<file path="src/rtl/cpu_pkg.sv">
// Shared definitions for the 16-bit MIPS-style pipeline: widths, special encodings,
// the fetch FSM state type and the IF/ID pipeline bundle.
package cpu_pkg;

    localparam int PC_W   = 8;
    localparam int INST_W = 16;

    localparam logic [INST_W-1:0] HALT_WORD = 16'hFFFF;
    localparam logic [INST_W-1:0] NOP_WORD  = 16'h0000;
    localparam logic [PC_W-1:0]   RESET_PC  = 8'h00;

    typedef enum logic {
        RUN    = 1'b0,
        HALTED = 1'b1
    } fetch_state_t;

    typedef struct packed {
        logic              valid;
        logic [INST_W-1:0] inst;
        logic [PC_W-1:0]   pc;
        logic [PC_W-1:0]   pc_plus1;
    } if_id_t;

endpackage

</file>
<file path="src/rtl/if_id_reg.sv">
// IF/ID pipeline register: load, hold or flush with asynchronous active-high reset.
// Flush kills valid and the instruction but keeps the pc fields for debug visibility.
module if_id_reg
    import cpu_pkg::*;
#(
    parameter logic [INST_W-1:0] FLUSH_INST = NOP_WORD
) (
    input  logic   i_clk,
    input  logic   i_rst,
    input  logic   i_load,
    input  logic   i_flush,
    input  if_id_t i_d,
    output if_id_t o_q
);

    if_id_t r_q;

    always_ff @(posedge i_clk or posedge i_rst) begin
        if (i_rst) begin
            r_q.valid    <= 1'b0;
            r_q.inst     <= FLUSH_INST;
            r_q.pc       <= '0;
            r_q.pc_plus1 <= '0;
        end else if (i_flush) begin
            r_q.valid <= 1'b0;
            r_q.inst  <= FLUSH_INST;
        end else if (i_load) begin
            r_q <= i_d;
        end
    end

    assign o_q = r_q;

endmodule

</file>
<file path="src/rtl/inst_fetch_stage.sv">
// Instruction-fetch stage: PC, RUN/HALTED FSM and IF/ID capture of the async-read RAM word.
// Define FETCH_PERF_CNT_EN to add saturating fetch/stall performance counters.
module inst_fetch_stage
    import cpu_pkg::*;
#(
    parameter logic [PC_W-1:0]   P_RESET_PC  = RESET_PC,
    parameter logic [INST_W-1:0] P_HALT_WORD = HALT_WORD,
    parameter logic [INST_W-1:0] P_NOP_WORD  = NOP_WORD
) (
    input  logic              clk,
    input  logic              rst,
    output logic [PC_W-1:0]   imem_add,
    input  logic [INST_W-1:0] imem_dout,
    input  logic              stall,
    input  logic              redirect_valid,
    input  logic [PC_W-1:0]   redirect_pc,
    output logic              if_valid,
    output logic [INST_W-1:0] if_inst,
    output logic [PC_W-1:0]   if_pc,
    output logic [PC_W-1:0]   if_pc_plus1,
    output logic              halted,
`ifdef FETCH_PERF_CNT_EN
    output logic [15:0]       perf_fetch_cnt,
    output logic [15:0]       perf_stall_cnt,
`endif
    output fetch_state_t      dbg_state
);

    logic [PC_W-1:0] r_pc;
    fetch_state_t    r_state;
    logic            r_halted;

    logic            w_load;
    logic            w_flush;
    logic            w_is_halt;
    logic [PC_W-1:0] w_pc_inc;
    if_id_t          w_d;
    if_id_t          w_q;

    assign w_pc_inc  = r_pc + 1'b1;
    assign w_is_halt = (imem_dout == P_HALT_WORD);

    // Redirect always flushes; when halted, an unstalled cycle drains the held HALT.
    always_comb begin
        w_load  = 1'b0;
        w_flush = 1'b0;
        case (r_state)
            RUN: begin
                if (redirect_valid)  w_flush = 1'b1;
                else if (!stall)     w_load  = 1'b1;
            end
            HALTED: begin
                if (redirect_valid || !stall) w_flush = 1'b1;
            end
            default: w_flush = 1'b1;
        endcase
    end

    always_comb begin
        w_d.valid    = 1'b1;
        w_d.inst     = imem_dout;
        w_d.pc       = r_pc;
        w_d.pc_plus1 = w_pc_inc;
    end

    always_ff @(posedge clk or posedge rst) begin
        if (rst) begin
            r_pc     <= P_RESET_PC;
            r_state  <= RUN;
            r_halted <= 1'b0;
        end else begin
            case (r_state)
                RUN: begin
                    if (redirect_valid) begin
                        r_pc <= redirect_pc;
                    end else if (!stall) begin
                        if (w_is_halt) begin
                            r_state  <= HALTED;
                            r_halted <= 1'b1;
                        end else begin
                            r_pc <= w_pc_inc;
                        end
                    end
                end
                HALTED: begin
                    if (redirect_valid) begin
                        r_pc     <= redirect_pc;
                        r_state  <= RUN;
                        r_halted <= 1'b0;
                    end
                end
                default: begin
                    r_state  <= RUN;
                    r_halted <= 1'b0;
                end
            endcase
        end
    end

    if_id_reg #(
        .FLUSH_INST (P_NOP_WORD)
    ) u_if_id (
        .i_clk   (clk),
        .i_rst   (rst),
        .i_load  (w_load),
        .i_flush (w_flush),
        .i_d     (w_d),
        .o_q     (w_q)
    );

`ifdef FETCH_PERF_CNT_EN
    logic [15:0] r_fetch_cnt;
    logic [15:0] r_stall_cnt;
    logic        w_stall_evt;

    assign w_stall_evt = (r_state == RUN) && stall && !redirect_valid;

    always_ff @(posedge clk or posedge rst) begin
        if (rst) begin
            r_fetch_cnt <= '0;
            r_stall_cnt <= '0;
        end else begin
            if (w_load && (r_fetch_cnt != 16'hFFFF))      r_fetch_cnt <= r_fetch_cnt + 16'd1;
            if (w_stall_evt && (r_stall_cnt != 16'hFFFF)) r_stall_cnt <= r_stall_cnt + 16'd1;
        end
    end

    assign perf_fetch_cnt = r_fetch_cnt;
    assign perf_stall_cnt = r_stall_cnt;
`endif

    assign imem_add    = r_pc;
    assign if_valid    = w_q.valid;
    assign if_inst     = w_q.inst;
    assign if_pc       = w_q.pc;
    assign if_pc_plus1 = w_q.pc_plus1;
    assign halted      = r_halted;
    assign dbg_state   = r_state;

endmodule

</file>
<file path="config.mk">
export PLATFORM = ihp-sg13g2
export DESIGN_NAME = inst_fetch_stage
export DESIGN_NICKNAME = d
export VERILOG_FILES = /design/src/rtl/cpu_pkg.sv /design/src/rtl/if_id_reg.sv /design/src/rtl/inst_fetch_stage.sv
export SDC_FILE = /design/constraint.sdc
export NUM_CORES = 1
export LEC_CHECK = 0
export BUFFER_PORTS_ARGS = -buffer_cell sg13g2_buf_1
export CAP_MARGIN = 20
export CELL_PAD_IN_SITES_DETAIL_PLACEMENT = 1
export CELL_PAD_IN_SITES_GLOBAL_PLACEMENT = 1
export CORE_ASPECT_RATIO = 1.4
export CORE_MARGIN = 30
export CORE_UTILIZATION = 37
export CTS_BUF_LIST = sg13g2_buf_8 sg13g2_buf_16
export DETAILED_ROUTE_END_ITERATION = 10
export GPL_ROUTABILITY_DRIVEN = 1
export GPL_TIMING_DRIVEN = 0
export PLACE_DENSITY_LB_ADDON = 0.08
export SLEW_MARGIN = 40
export SYNTH_ARGS = -nofsm -noshare
export SYNTH_HDL_FRONTEND = slang
export SYNTH_SLANG_ARGS = --single-unit
</file>
<file path="constraint.sdc">
create_clock -name clk -period 1 [get_ports clk]
set_input_delay 0.1 -clock clk [delete_from_list [all_inputs] [get_ports clk]]
set_output_delay 0.1 -clock clk [all_outputs]
set_load 0.01 [all_outputs]
</file>
==> results of run 1 <==
-- cell type report --
type	instances	share of cell area [%]
Buffer	19	4.122
Clock inverter	7	0.7798
Timing Repair Buffer	100	17.53
Multi-Input combinational cell	120	27.44
Sequential cell	43	43.30
Clock buffer	9	4.345
Inverter	22	2.488
-- flip-flops by register name (all words and copies together), names as in the netlist --
| name | flops |
|---|---|
| u_if_id.o_q | 33 |
| imem_add | 8 |
| halted | 1 |
| dbg_state | 1 |
-- metal layers --
layer,wire [um],part of all wire [%]
Metal5,0,0
Metal2,5270,54
Metal3,4410,45
Metal4,59,0.61
-- cell families after synthesis --
group / Yosys count / share of synthesized area [%]
AOI/OAI and AO/OA: 35 / 9.800
xor gates and xnor gates: 7 / 2.723
buffers and inverters: 41 / 8.218
DFF: 43 / 56.45
muxes: 13 / 6.467
and+or+nand+nor: 65 / 16.34
-- worst register-to-register path, stage by stage (launching register included) --
cell and delay, ns:
dfrbpq_2 0.21, or2_1 0.13, buf_2 0.10, buf_4 0.10
nor4_2 0.09, mux2_2 0.14, nand2b_1 0.06
-- report_power, final --
part / internal, mW / switching [mW]
clock: 0.682 / 0.459
combinational: 0.270 / 0.308
sequential: 2.57 / 0.0745
-- worst min path at each step --
stage	startpoint	endpoint	slack, ns	cells after the start
after detailed placement	u_if_id.o_q[18]	u_if_id.o_q[18]	0.29	2
after global routing	imem_dout[1]	u_if_id.o_q[17]	0.11	3
after global placement	halted	halted	0.29	2
after CTS	imem_dout[2]	u_if_id.o_q[18]	0.12	3
final	imem_dout[1]	u_if_id.o_q[17]	0.12	3
after floorplan	imem_dout[0]	u_if_id.o_q[16]	0.22	2
-- stage by stage --
| stage | util [%] | cells | TNS (ns) |
|---|---|---|---|
| 6_report | 49.36 | 320 | 0 |
| 2_1_floorplan | - | 204 | 0 |
| 3_5_place_dp | 44.13 | 291 | -11.00 |
| 4_1_cts | 47.95 | 316 | -0.008356 |
| 5_1_grt | 49.36 | 320 | -0.06960 |
| 3_3_place_gp | 42.82 | 273 | -4.381 |
-- cell usage in the layout (no fill, tap or decap), drive strengths merged --
master / Yosys / routed
mux2: 13 / 13
nand2b: 3 / 3
a22oi: 22 / 22
buf: 19 / 128
o21ai: 1 / 1
a21oi: 10 / 10
xnor2: 2 / 2
or4: 3 / 3
a21o: 1 / 1
inv: 22 / 29
nor2: 15 / 15
dfrbpq: 43 / 43
nor4: 3 / 3
or2: 5 / 5
nand3b: 2 / 2
a221oi: 1 / 1
nand2: 13 / 13
xor2: 5 / 5
nand3: 5 / 5
and2: 2 / 2
nand4: 7 / 7
nor2b: 4 / 4
nor3: 2 / 2
and4: 1 / 1
-- repair_timing --
action,in CTS,in global routing
resized for setup,19,17
setup buffers,9,4
endpoints found under the setup margin,37,32
pin swaps,3,8
==> summary.md, run 1 <==
| Metric | Value |
|---|---|
| Placer congestion estimate | 0.5451 |
| Hold Path Class | input port to flop |
| Critical path type | flop to flop |
| Pre-antenna DRT Iters | 4 |
| Area of the die | between 20,000 and 30,000 um^2 |
| Avg Cell Area, Syn | 18.30 um^2 |
| Largest net degree at the start of global routing | 9 |
| Max Slew Vio Count | 0 |
| Starting DRT DRC Count | a little under 80 |
| Synth Cell Area | 3732 um^2 |
| Post-synthesis sequential area ratio | roughly 56% |
| Vias in the first global route | 2,031 |
| Dpl ws | -0.5445 ns |
| CTS tree | done |
| Metal2 Usage GRT | 13.34% |
| CTS clk-pin slew, worst paths | 0.03 ns |
| Critical Path End | imem_add[1] |
| Initial antenna violation count | 0 |
| Root buffer cell | buf_8 |
| Global Route Metal3 Usage | 8.289% |
| Worst r2r path cells | 6 |
| Crit-path cells | or2_1, buf_2, buf_4, nor4_2, mux2_2, nand2b_1 |
| Sink Count | 43 |
| Clk Latency, worst-skew pair | roughly 0.17 ns |
| CP startpoint kind | flop |
| Fmax achieved | 1035 MHz |
| Wirelength per Cell | 30.44 um |
| Cells after Synth | a little over 200 |
| Final worst slack | 0.03365 ns |
| FF+latch area | between 2000 and 2500 um^2 |
| CTS Buffer Depth | 2 |
| Fill count | between 700 and 800 |
| Largest stage delay on the critical path | 0.21 ns |
| # DRC | 0 |
| Pwr Density | 894.0 nW/um^2 |
| Main flop type after synthesis | dfrbpq_1 |
| Num CTS Buffers | 9 |
| CTS H-tree depth | 3 |
| Yosys warning total | 1 |
| GRT Util Overall | 5.245% |
| Die W | 144.9 um |
| Mapped Nets | between 200 and 250 |
| Area Overhead vs Synth | 30.92% |
| RSZ-0062 raised after global routing | true |
| GR Util Metal4 | 0% |
| Detailed Place HPWL | approximately 7.7 mm |
| Io pins | 71 |
| Max cap viols | 0 |
| WP buf/inv | 2 |
| Worst reg2reg setup slack | 0.03 ns |
| Critical Path Source | dbg_state |
| Synth top cells by count | dfrbpq_1, a22oi_1, inv_1 |
| CP Depth | 6 |
| Global-route wire length before repair | 14.75 mm |
| Unique masters post-synth | 30 |
| Worst R2R End | imem_add[1] |
| Row count | 31 |
| Via/cell ratio | 5.709 |
| Tmin final | 0.9663 ns |
| Vias | 1,827 |
| Arrival @ worst endpoint | a little over 1 ns |
| Pwr Total | 4.368 mW |
| CORE AREA | between 9000 and 10,000 um^2 |
| Yosys top cell by area | dfrbpq_1 |
| Leakage | 306.5 nW |
| Top cell type's share of synthesized area | between 50% and 60% |
| Initial Util | 37.70% |
| PortBufs | 69 |
| CP Max Fanout | 8 |
| #FFs+latches synth | 43 |
| VDD IR max | ~6.4 mV |
| ANT nets after route | 0 |
| WL final | 9.740 mm |
| Fraction of layout cells with a size suffix above 1 | between 15 and 20% |
| Most numerous cell in the Yosys netlist | dfrbpq_1 |
| N_diodes | 0 |
| Worst setup EP type | flop |
| Tcrit/Tclk final | 96.63% |
| Total global routing overflow | 0 |
| R2r startpoint | dbg_state |
| N_taps | 0 |
| Gr busiest metal | Metal2 |
| Clock skew | between 0.003 and 0.004 ns |
| Fin Hold WS | 0.1226 ns |
| Final Net Count | 343 |
| Final Hold Viols | 0 |
| Final setup violation count | 0 |
| Placed Area | 4369 um^2 |
| Worst EP required | 1.05 ns |
| Max-fanout violation count | 0 |
| CP delay by family, top | simple AND/OR/NAND/NOR gates |
| Slowest stage cell, crit path | dfrbpq_2 |
| Actual slew at the worst max-slew pin | 0.2480 ns |
| Die extent in y | 178.8 um |
| Synth top area cells | dfrbpq_1, a22oi_1, mux2_1 |
| Multi-input gate area | 1341 um^2 |
| Outcome | completed |
| Slew margin rel. | 90.11% |
| CTS Hold Buffers Added | 0 |
| Final Cell Area | 4886 um^2 |
Note: power is estimated with default switching activity, not from simulation.
==> inputs of run 2 (changes only) <==
==> constraint.sdc (replaced) <==
create_clock -name clk -period 0.8 [get_ports clk]
set_input_delay 0.08 -clock clk [delete_from_list [all_inputs] [get_ports clk]]
set_output_delay 0.08 -clock clk [all_outputs]
set_load 0.01 [all_outputs]
==> summary.md, run 2 (same netlist as run 1, synthesis figures left out) <==
| Metric | Value |
|---|---|
| Flop pwr share | 58.7% (-1.9 points) |
| Most common cell after layout, fill and taps aside | buf_1 |
| Leakage | 286.9 nW (-6.4%) |
| Num CTS Buffers | 9 (unchanged) |
| ANT nets after route | 0 (unchanged) |
| Starting DRT DRC Count | 81 (+3.8%) |
| Die extent in y | 178.8 um (unchanged) |
| Pwr Density | 1012 nW/um^2 (+13%) |
| Initial Util | 37.70% (unchanged) |
| Sw power | 1.110 mW (+32%) |
| CTS Buffer Depth | 2 (unchanged) |
| P_int | 4.536 mW (+29%) |
| Max FFs per register | 33 (unchanged) |
| Largest stage delay on the critical path | 0.21 ns (about the same) |
| Detailed Place HPWL | 7.741 mm (+0.32%) |
| Pwr Total | 5.646 mW (+29%) |
| Fill count | 644 (-9.7%) |
| Critical Path Source | imem_add[1] |
| Critical Path End | imem_add[6] |
| Vias in the first global route | 2,018 (-0.64%) |
| Placer congestion estimate | 0.5458 (+0.13%) |
| Worst reg2reg setup slack | -0.17 ns (-0.21 ns) |
| Actual slew at the worst max-slew pin | 0.2517 ns (+0.003732 ns) |
| VDD IR max | 7.056 mV (+9.7%) |
| Die W | 144.9 um (unchanged) |
| Max cap viols | 0 (unchanged) |
| Row count | 31 (unchanged) |
| Max Slew Vio Count | 0 (unchanged) |
| Sw frac | 19.65% (+0.40 points) |
| CP Max Fanout | 5 (-3) |
| Initial antenna violation count | 0 (unchanged) |
| Worst R2R End | imem_add[6] |
| Slew margin rel. | 89.96% (-0.15 points) |
| Sink Count | 43 (unchanged) |
| Fraction of layout cells with a size suffix above 1 | 23.89% (+7.0 points) |
| PortBufs | 69 (unchanged) |
| Final worst slack | -0.1748 ns (-0.2085 ns) |
| Arrival @ worst endpoint | 1.03 ns (about the same) |
| WL final | 10.63 mm (+9.1%) |
| Multi-input gate area | 1379 um^2 (+2.8%) |
| Clk Latency, worst-skew pair | 0.17 ns (about the same) |
| CTS clk-pin slew, worst paths | 0.03 ns (about the same) |
| Root buffer cell | buf_8 |
| Largest net degree at the start of global routing | 9 (unchanged) |
| Final Net Count | 362 (+5.5%) |
| FF+latch area | 2116 um^2 (unchanged) |
| Worst setup EP type | flop |
| CTS tree | done |
| CTS Hold Buffers Added | 0 (unchanged) |
| WP buf/inv | 2 (unchanged) |
| Failing checks | negative setup slack |
| Max-fanout violation count | 0 (unchanged) |
| Crit-path cells | and4_1, buf_8, buf_1, nand2_2, or4_2, nand4_1 |
| Critical path type | flop to flop |
| Fmax achieved | 1026 MHz (-0.87%) |
| Tcrit/Tclk final | 121.9% (+25 points) |
| Worst r2r path cells | 6 (unchanged) |
| Slowest stage cell, crit path | or4_2 |
| Clock skew | 0.003337 ns (+0.0002383 ns) |
| CORE AREA | 9899 um^2 (unchanged) |
| RSZ-0062 raised after global routing | true |
| CP startpoint kind | flop |
| Final setup violation count | 42 (+42) |
| # DRC | 0 (unchanged) |
| Io pins | 71 (unchanged) |
| N_taps | 0 (unchanged) |
| Most frequent cells in the layout | buf_1, dfrbpq_1, buf_8 |
| Total global routing overflow | 0 (unchanged) |
| Global-route wire length before repair | 14.93 mm (+1.2%) |
| Area Overhead vs Synth | 49.44% |
| Outcome | finished with violations |
| Clk pwr share | 25.6% (-0.5 points) |
| Tmin final | 0.9748 ns (+0.008460 ns) |
| R2r startpoint | imem_add[1] |
| Final Hold Viols | 0 (unchanged) |
| CTS H-tree depth | 3 (unchanged) |
| Final Cell Area | 5577 um^2 (+14%) |
| GRT Util Overall | 5.383% (+0.14 points) |
| Wirelength per Cell | 31.36 um (+3.0%) |
| Placed Area | 4411 um^2 (+0.96%) |
| CP delay by family, top | simple AND/OR/NAND/NOR gates |
| N_diodes | 0 (unchanged) |
| Worst EP required | 0.85 ns (-0.20 ns) |
| Vias | 1,920 (+5.1%) |
| Comb power frac | 15.6% (+2.4 points) |
| Via/cell ratio | 5.664 (-0.80%) |
| Area of the die | 25,910 um^2 (unchanged) |
| Hold Path Class | input port to flop |
| CP Depth | 6 (unchanged) |
| Pre-antenna DRT Iters | 4 (unchanged) |
[run 2: cell count changes in the layout (fill, tap and decap cells not counted), sizes merged]
cell / change
buf: +19
[run 2: cell type report]
cell class,instances,area share [%]
buffer,17,4.262
clock buffer,9,3.806
inverter,22,2.180
sequential,43,37.93
clock inverter,7,0.6831
multi-input combinational,120,24.72
timing repair buffer,121,26.42
[run 2: power groups by stage]
stage / Combinational, mW / Clock, mW / Sequential [mW]
after floorplan: 0.336 / 0 / 3.38
after global placement: 0.657 / 0 / 3.36
after detailed placement: 0.689 / 0 / 3.36
after CTS: 0.826 / 1.48 / 3.32
after global routing: 0.981 / 1.56 / 3.34
final: 0.883 / 1.45 / 3.32
[run 2: per-stage QoR]
stage	setup TNS, ns	cells	util [%]	setup WS (ns)	hold slack (ns)
5_1_grt	-5.084	339	56.34	-0.2159	0.09817
3_5_place_dp	-17.58	291	44.56	-0.7403	0.2788
3_3_place_gp	-13.46	273	43.24	-0.5174	0.2818
4_1_cts	-1.545	329	52.29	-0.1638	0.09096
6_report	-3.348	339	56.34	-0.1748	0.1042
2_1_floorplan	-1.198	204	-	-0.1706	0.2048
[run 2: worst min path at each step]
stage	start	to	slack, ns	cells past startpoint
6_report	imem_dout[4]	u_if_id.o_q[20]	0.10	3
5_1_grt	imem_dout[4]	u_if_id.o_q[20]	0.1	3
4_1_cts	redirect_pc[2]	imem_add[2]	0.09	3
3_5_place_dp	redirect_pc[2]	imem_add[2]	0.28	3
3_3_place_gp	redirect_pc[2]	imem_add[2]	0.28	3
2_1_floorplan	imem_dout[0]	u_if_id.o_q[16]	0.20	2
[run 2: what timing repair did]
item / CTS / global route
setup buffers: 23 / 11
resized for setup: 52 / 36
setup endpoints to repair: 42 / 43
pin swaps: 20 / 13
[run 2: routing by layer]
metal	track usage, %	share of wire [%]	routed length, um
Metal2	13.61	55	5874
Metal5	0	0	0
Metal3	8.569	44	4676
Metal4	0	0.74	79
[run 2: worst reg2reg max path, stage delays in order (launching register included)]
cell,delay (ns)
dfrbpq_2,0.19
and4_1,0.19
buf_8,0.09
buf_1,0.07
nand2_2,0.06
or4_2,0.21
nand4_1,0.04
==> inputs of run 3 (changes only) <==
--- a/config.mk
+++ b/config.mk
@@ -7,11 +7,9 @@
 export LEC_CHECK = 0
 export BUFFER_PORTS_ARGS = -buffer_cell sg13g2_buf_1
 export CAP_MARGIN = 20
-export CELL_PAD_IN_SITES_DETAIL_PLACEMENT = 1
-export CELL_PAD_IN_SITES_GLOBAL_PLACEMENT = 1
 export CORE_ASPECT_RATIO = 1.4
 export CORE_MARGIN = 30
-export CORE_UTILIZATION = 37
+export CORE_UTILIZATION = 51
 export CTS_BUF_LIST = sg13g2_buf_8 sg13g2_buf_16
 export DETAILED_ROUTE_END_ITERATION = 10
 export GPL_ROUTABILITY_DRIVEN = 1
==> constraint.sdc (replaced) <==
create_clock -name clk -period 0.92 [get_ports clk]
set_input_delay 0.092 -clock clk [delete_from_list [all_inputs] [get_ports clk]]
set_output_delay 0.092 -clock clk [all_outputs]
set_load 0.01 [all_outputs]
==> summary.md, run 3 (same netlist as run 1, synthesis figures left out) <==
| Metric | Value |
|---|---|
| Outcome | finished with violations |
| Failing checks | negative setup slack |
| Arrival @ worst endpoint | 1.03 ns (about the same) |
| N_taps | 0 (unchanged) |
| RSZ-0062 raised after global routing | true |
| Row count | 26 (-16%) |
| CTS Buffer Depth | 2 (unchanged) |
| Vias | 1,851 (-3.6%) |
| Dpl ws | -0.5568 ns (+0.1835 ns) |
| Die extent in y | 161.2 um (-9.8%) |
| Actual slew at the worst max-slew pin | 0.2445 ns (-0.007164 ns) |
| Initial Util | 52.74% (+15 points) |
| Area Overhead vs Synth | 35.44% |
| Via/cell ratio | 5.626 (-0.66%) |
| Max cap viols | 0 (unchanged) |
| Vias in the first global route | 1,891 (-6.3%) |
| Pwr Total | 4.791 mW (-15%) |
| Crit-path cells | and4_1, buf_8, nand3_1, or4_2, nand4_1 |
| Placed cells | 291 (unchanged) |
| Most common cell after layout, fill and taps aside | buf_1 |
| Worst setup EP type | flop |
| Final setup violation count | 5 (-88%) |
| Fmax achieved | 1018 MHz (-0.81%) |
| ANT nets after route | 0 (unchanged) |
| Utilization after layout | 71.44% (+15 points) |
| Slew margin rel. | 90.25% (+0.29 points) |
| Pwr Density | 947.7 nW/um^2 (-6.4%) |
| Global-route wire length before repair | 13.56 mm (-9.2%) |
| CP startpoint kind | flop |
| N_diodes | 0 (unchanged) |
| Max FFs per register | 33 (unchanged) |
| Max-fanout violation count | 0 (unchanged) |
| Starting DRT DRC Count | 110 (+36%) |
| CTS tree | done |
| Hold Path Class | input port to flop |
| Critical path type | flop to flop |
| Io pins | 71 (unchanged) |
| Total global routing overflow | 0 (unchanged) |
| WL final | 9.485 mm (-11%) |
| Tcrit/Tclk final | 106.8% (-15 points) |
| Placer congestion estimate | 0.5370 (-1.6%) |
| Metal2 WL | 5.225 mm (-11%) |
| Most frequent cells in the layout | buf_1, dfrbpq_1, inv_1 |
| Final Hold Viols | 0 (unchanged) |
| Initial antenna violation count | 0 (unchanged) |
| Fin Hold WS | 0.1074 ns (+0.003103 ns) |
| Wirelength per Cell | 28.83 um (-8.1%) |
| PortBufs | 69 (unchanged) |
| CTS H-tree depth | 3 (unchanged) |
| Max Slew Vio Count | 0 (unchanged) |
| Area of the die | 21,330 um^2 (-18%) |
| Fraction of layout cells with a size suffix above 1 | 19.76% (-4.1 points) |
| Clock skew | 0.002149 ns (-0.001187 ns) |
| VDD IR max | 9.963 mV (+41%) |
| Largest net degree at the start of global routing | 9 (unchanged) |
| Final Net Count | 352 (-2.8%) |
| GRT Util Overall | 5.973% (+0.59 points) |
| Fill count | 323 (-50%) |
| Num CTS Buffers | 9 (unchanged) |
| Routed Metal3 length | 4.014 mm (-14%) |
| Post-layout instance count excluding filler cells | 329 (-2.9%) |
| Sink Count | 43 (unchanged) |
| CORE AREA | 7076 um^2 (-29%) |
| Final worst slack | -0.06276 ns (+0.1120 ns) |
| # DRC | 0 (unchanged) |
| Largest stage delay on the critical path | 0.23 ns (+0.02 ns) |
| Wire length on Metal4 | 245 um (+210%) |
| Clk Latency, worst-skew pair | 0.17 ns (about the same) |
| Pre-antenna DRT Iters | 4 (unchanged) |
| Slowest stage cell, crit path | or4_2 |
| Worst EP required | 0.97 ns (+0.12 ns) |
| Leakage | 165.1 nW (-42%) |
| Tmin final | 0.9828 ns (+0.007952 ns) |
| CTS clk-pin slew, worst paths | 0.03 ns (about the same) |
| Detailed Place HPWL | 7.218 mm (-6.8%) |
| Die W | 132.3 um (-8.7%) |
| Root buffer cell | buf_8 |
| CP Max Fanout | 4 (-1) |
## run 3: cell count changes in the layout (fill, tap and decap cells not counted), sizes merged
cell  delta
buf     -10
## run 3: layout make-up
class                   instances  area (um^2)  area share [%]
multi-input cells             120         1344           26.60
plain buffers                  19        217.7           4.307
flip-flops and latches         43         2116           41.85
clock inverters                 7        38.10          0.7538
clock buffers                   9        212.3           4.200
repair buffers                109         1005           19.89
inverters                      22        121.6           2.405
## run 3: critical path: cells and delay by family, from the launching register on
kind / cells / cell delay [ns]
buffers and inverters: 1 / 0.09
and+or+nand+nor: 4 / 0.59
DFF: 1 / 0.19
## run 3: repair_timing
item / 4_1_cts / 5_1_grt
hold endpoints to repair: 0 / 0
setup endpoints to repair: 40 / 36
resized for setup: 23 / 26
setup buffers: 16 / 7
hold buffers: 0 / 0
pin swaps: 6 / 11
cloned: 0 / 0
## run 3: path summary, 6_finish.rpt
kind | from | end | cells past startpoint | slack [ns]
min in group asynchronous | rst | u_if_id.o_q[6] | 3 | 0.23
max reg2reg | imem_add[3] | imem_add[7] | 5 | -0.06
min reg2reg | u_if_id.o_q[28] | u_if_id.o_q[28] | 2 | 0.30
max | imem_add[3] | imem_add[7] | 5 | -0.06
min | imem_dout[1] | u_if_id.o_q[17] | 3 | 0.11
max in group asynchronous | rst | u_if_id.o_q[9] | 4 | 0.32
## run 3: metal layers
metal   vias to the layer above  track usage (%)  part of all wire, %
Metal5                        -                0                    0
Metal4                        0          0.08584                  2.6
Metal3                       39            8.892                   42
Metal2                      839            15.71                   55
Metal1                      973                -                    -
## run 3: power by group
group	internal, mW	switching [mW]	total (mW)
combinational	0.324	0.341	0.666
sequential	2.80	0.0849	2.88
clock	0.741	0.500	1.24
total	3.86	0.926	4.79
## run 3: per-stage QoR
step | TNS [ns] | cell area, um^2
after floorplan | -0.1135 | 3758
after global placement | -4.585 | 4258
after detailed placement | -11.70 | 4389
after CTS | -0.1477 | 4859
after global routing | -0.4766 | 5055
final | -0.1556 | 5055
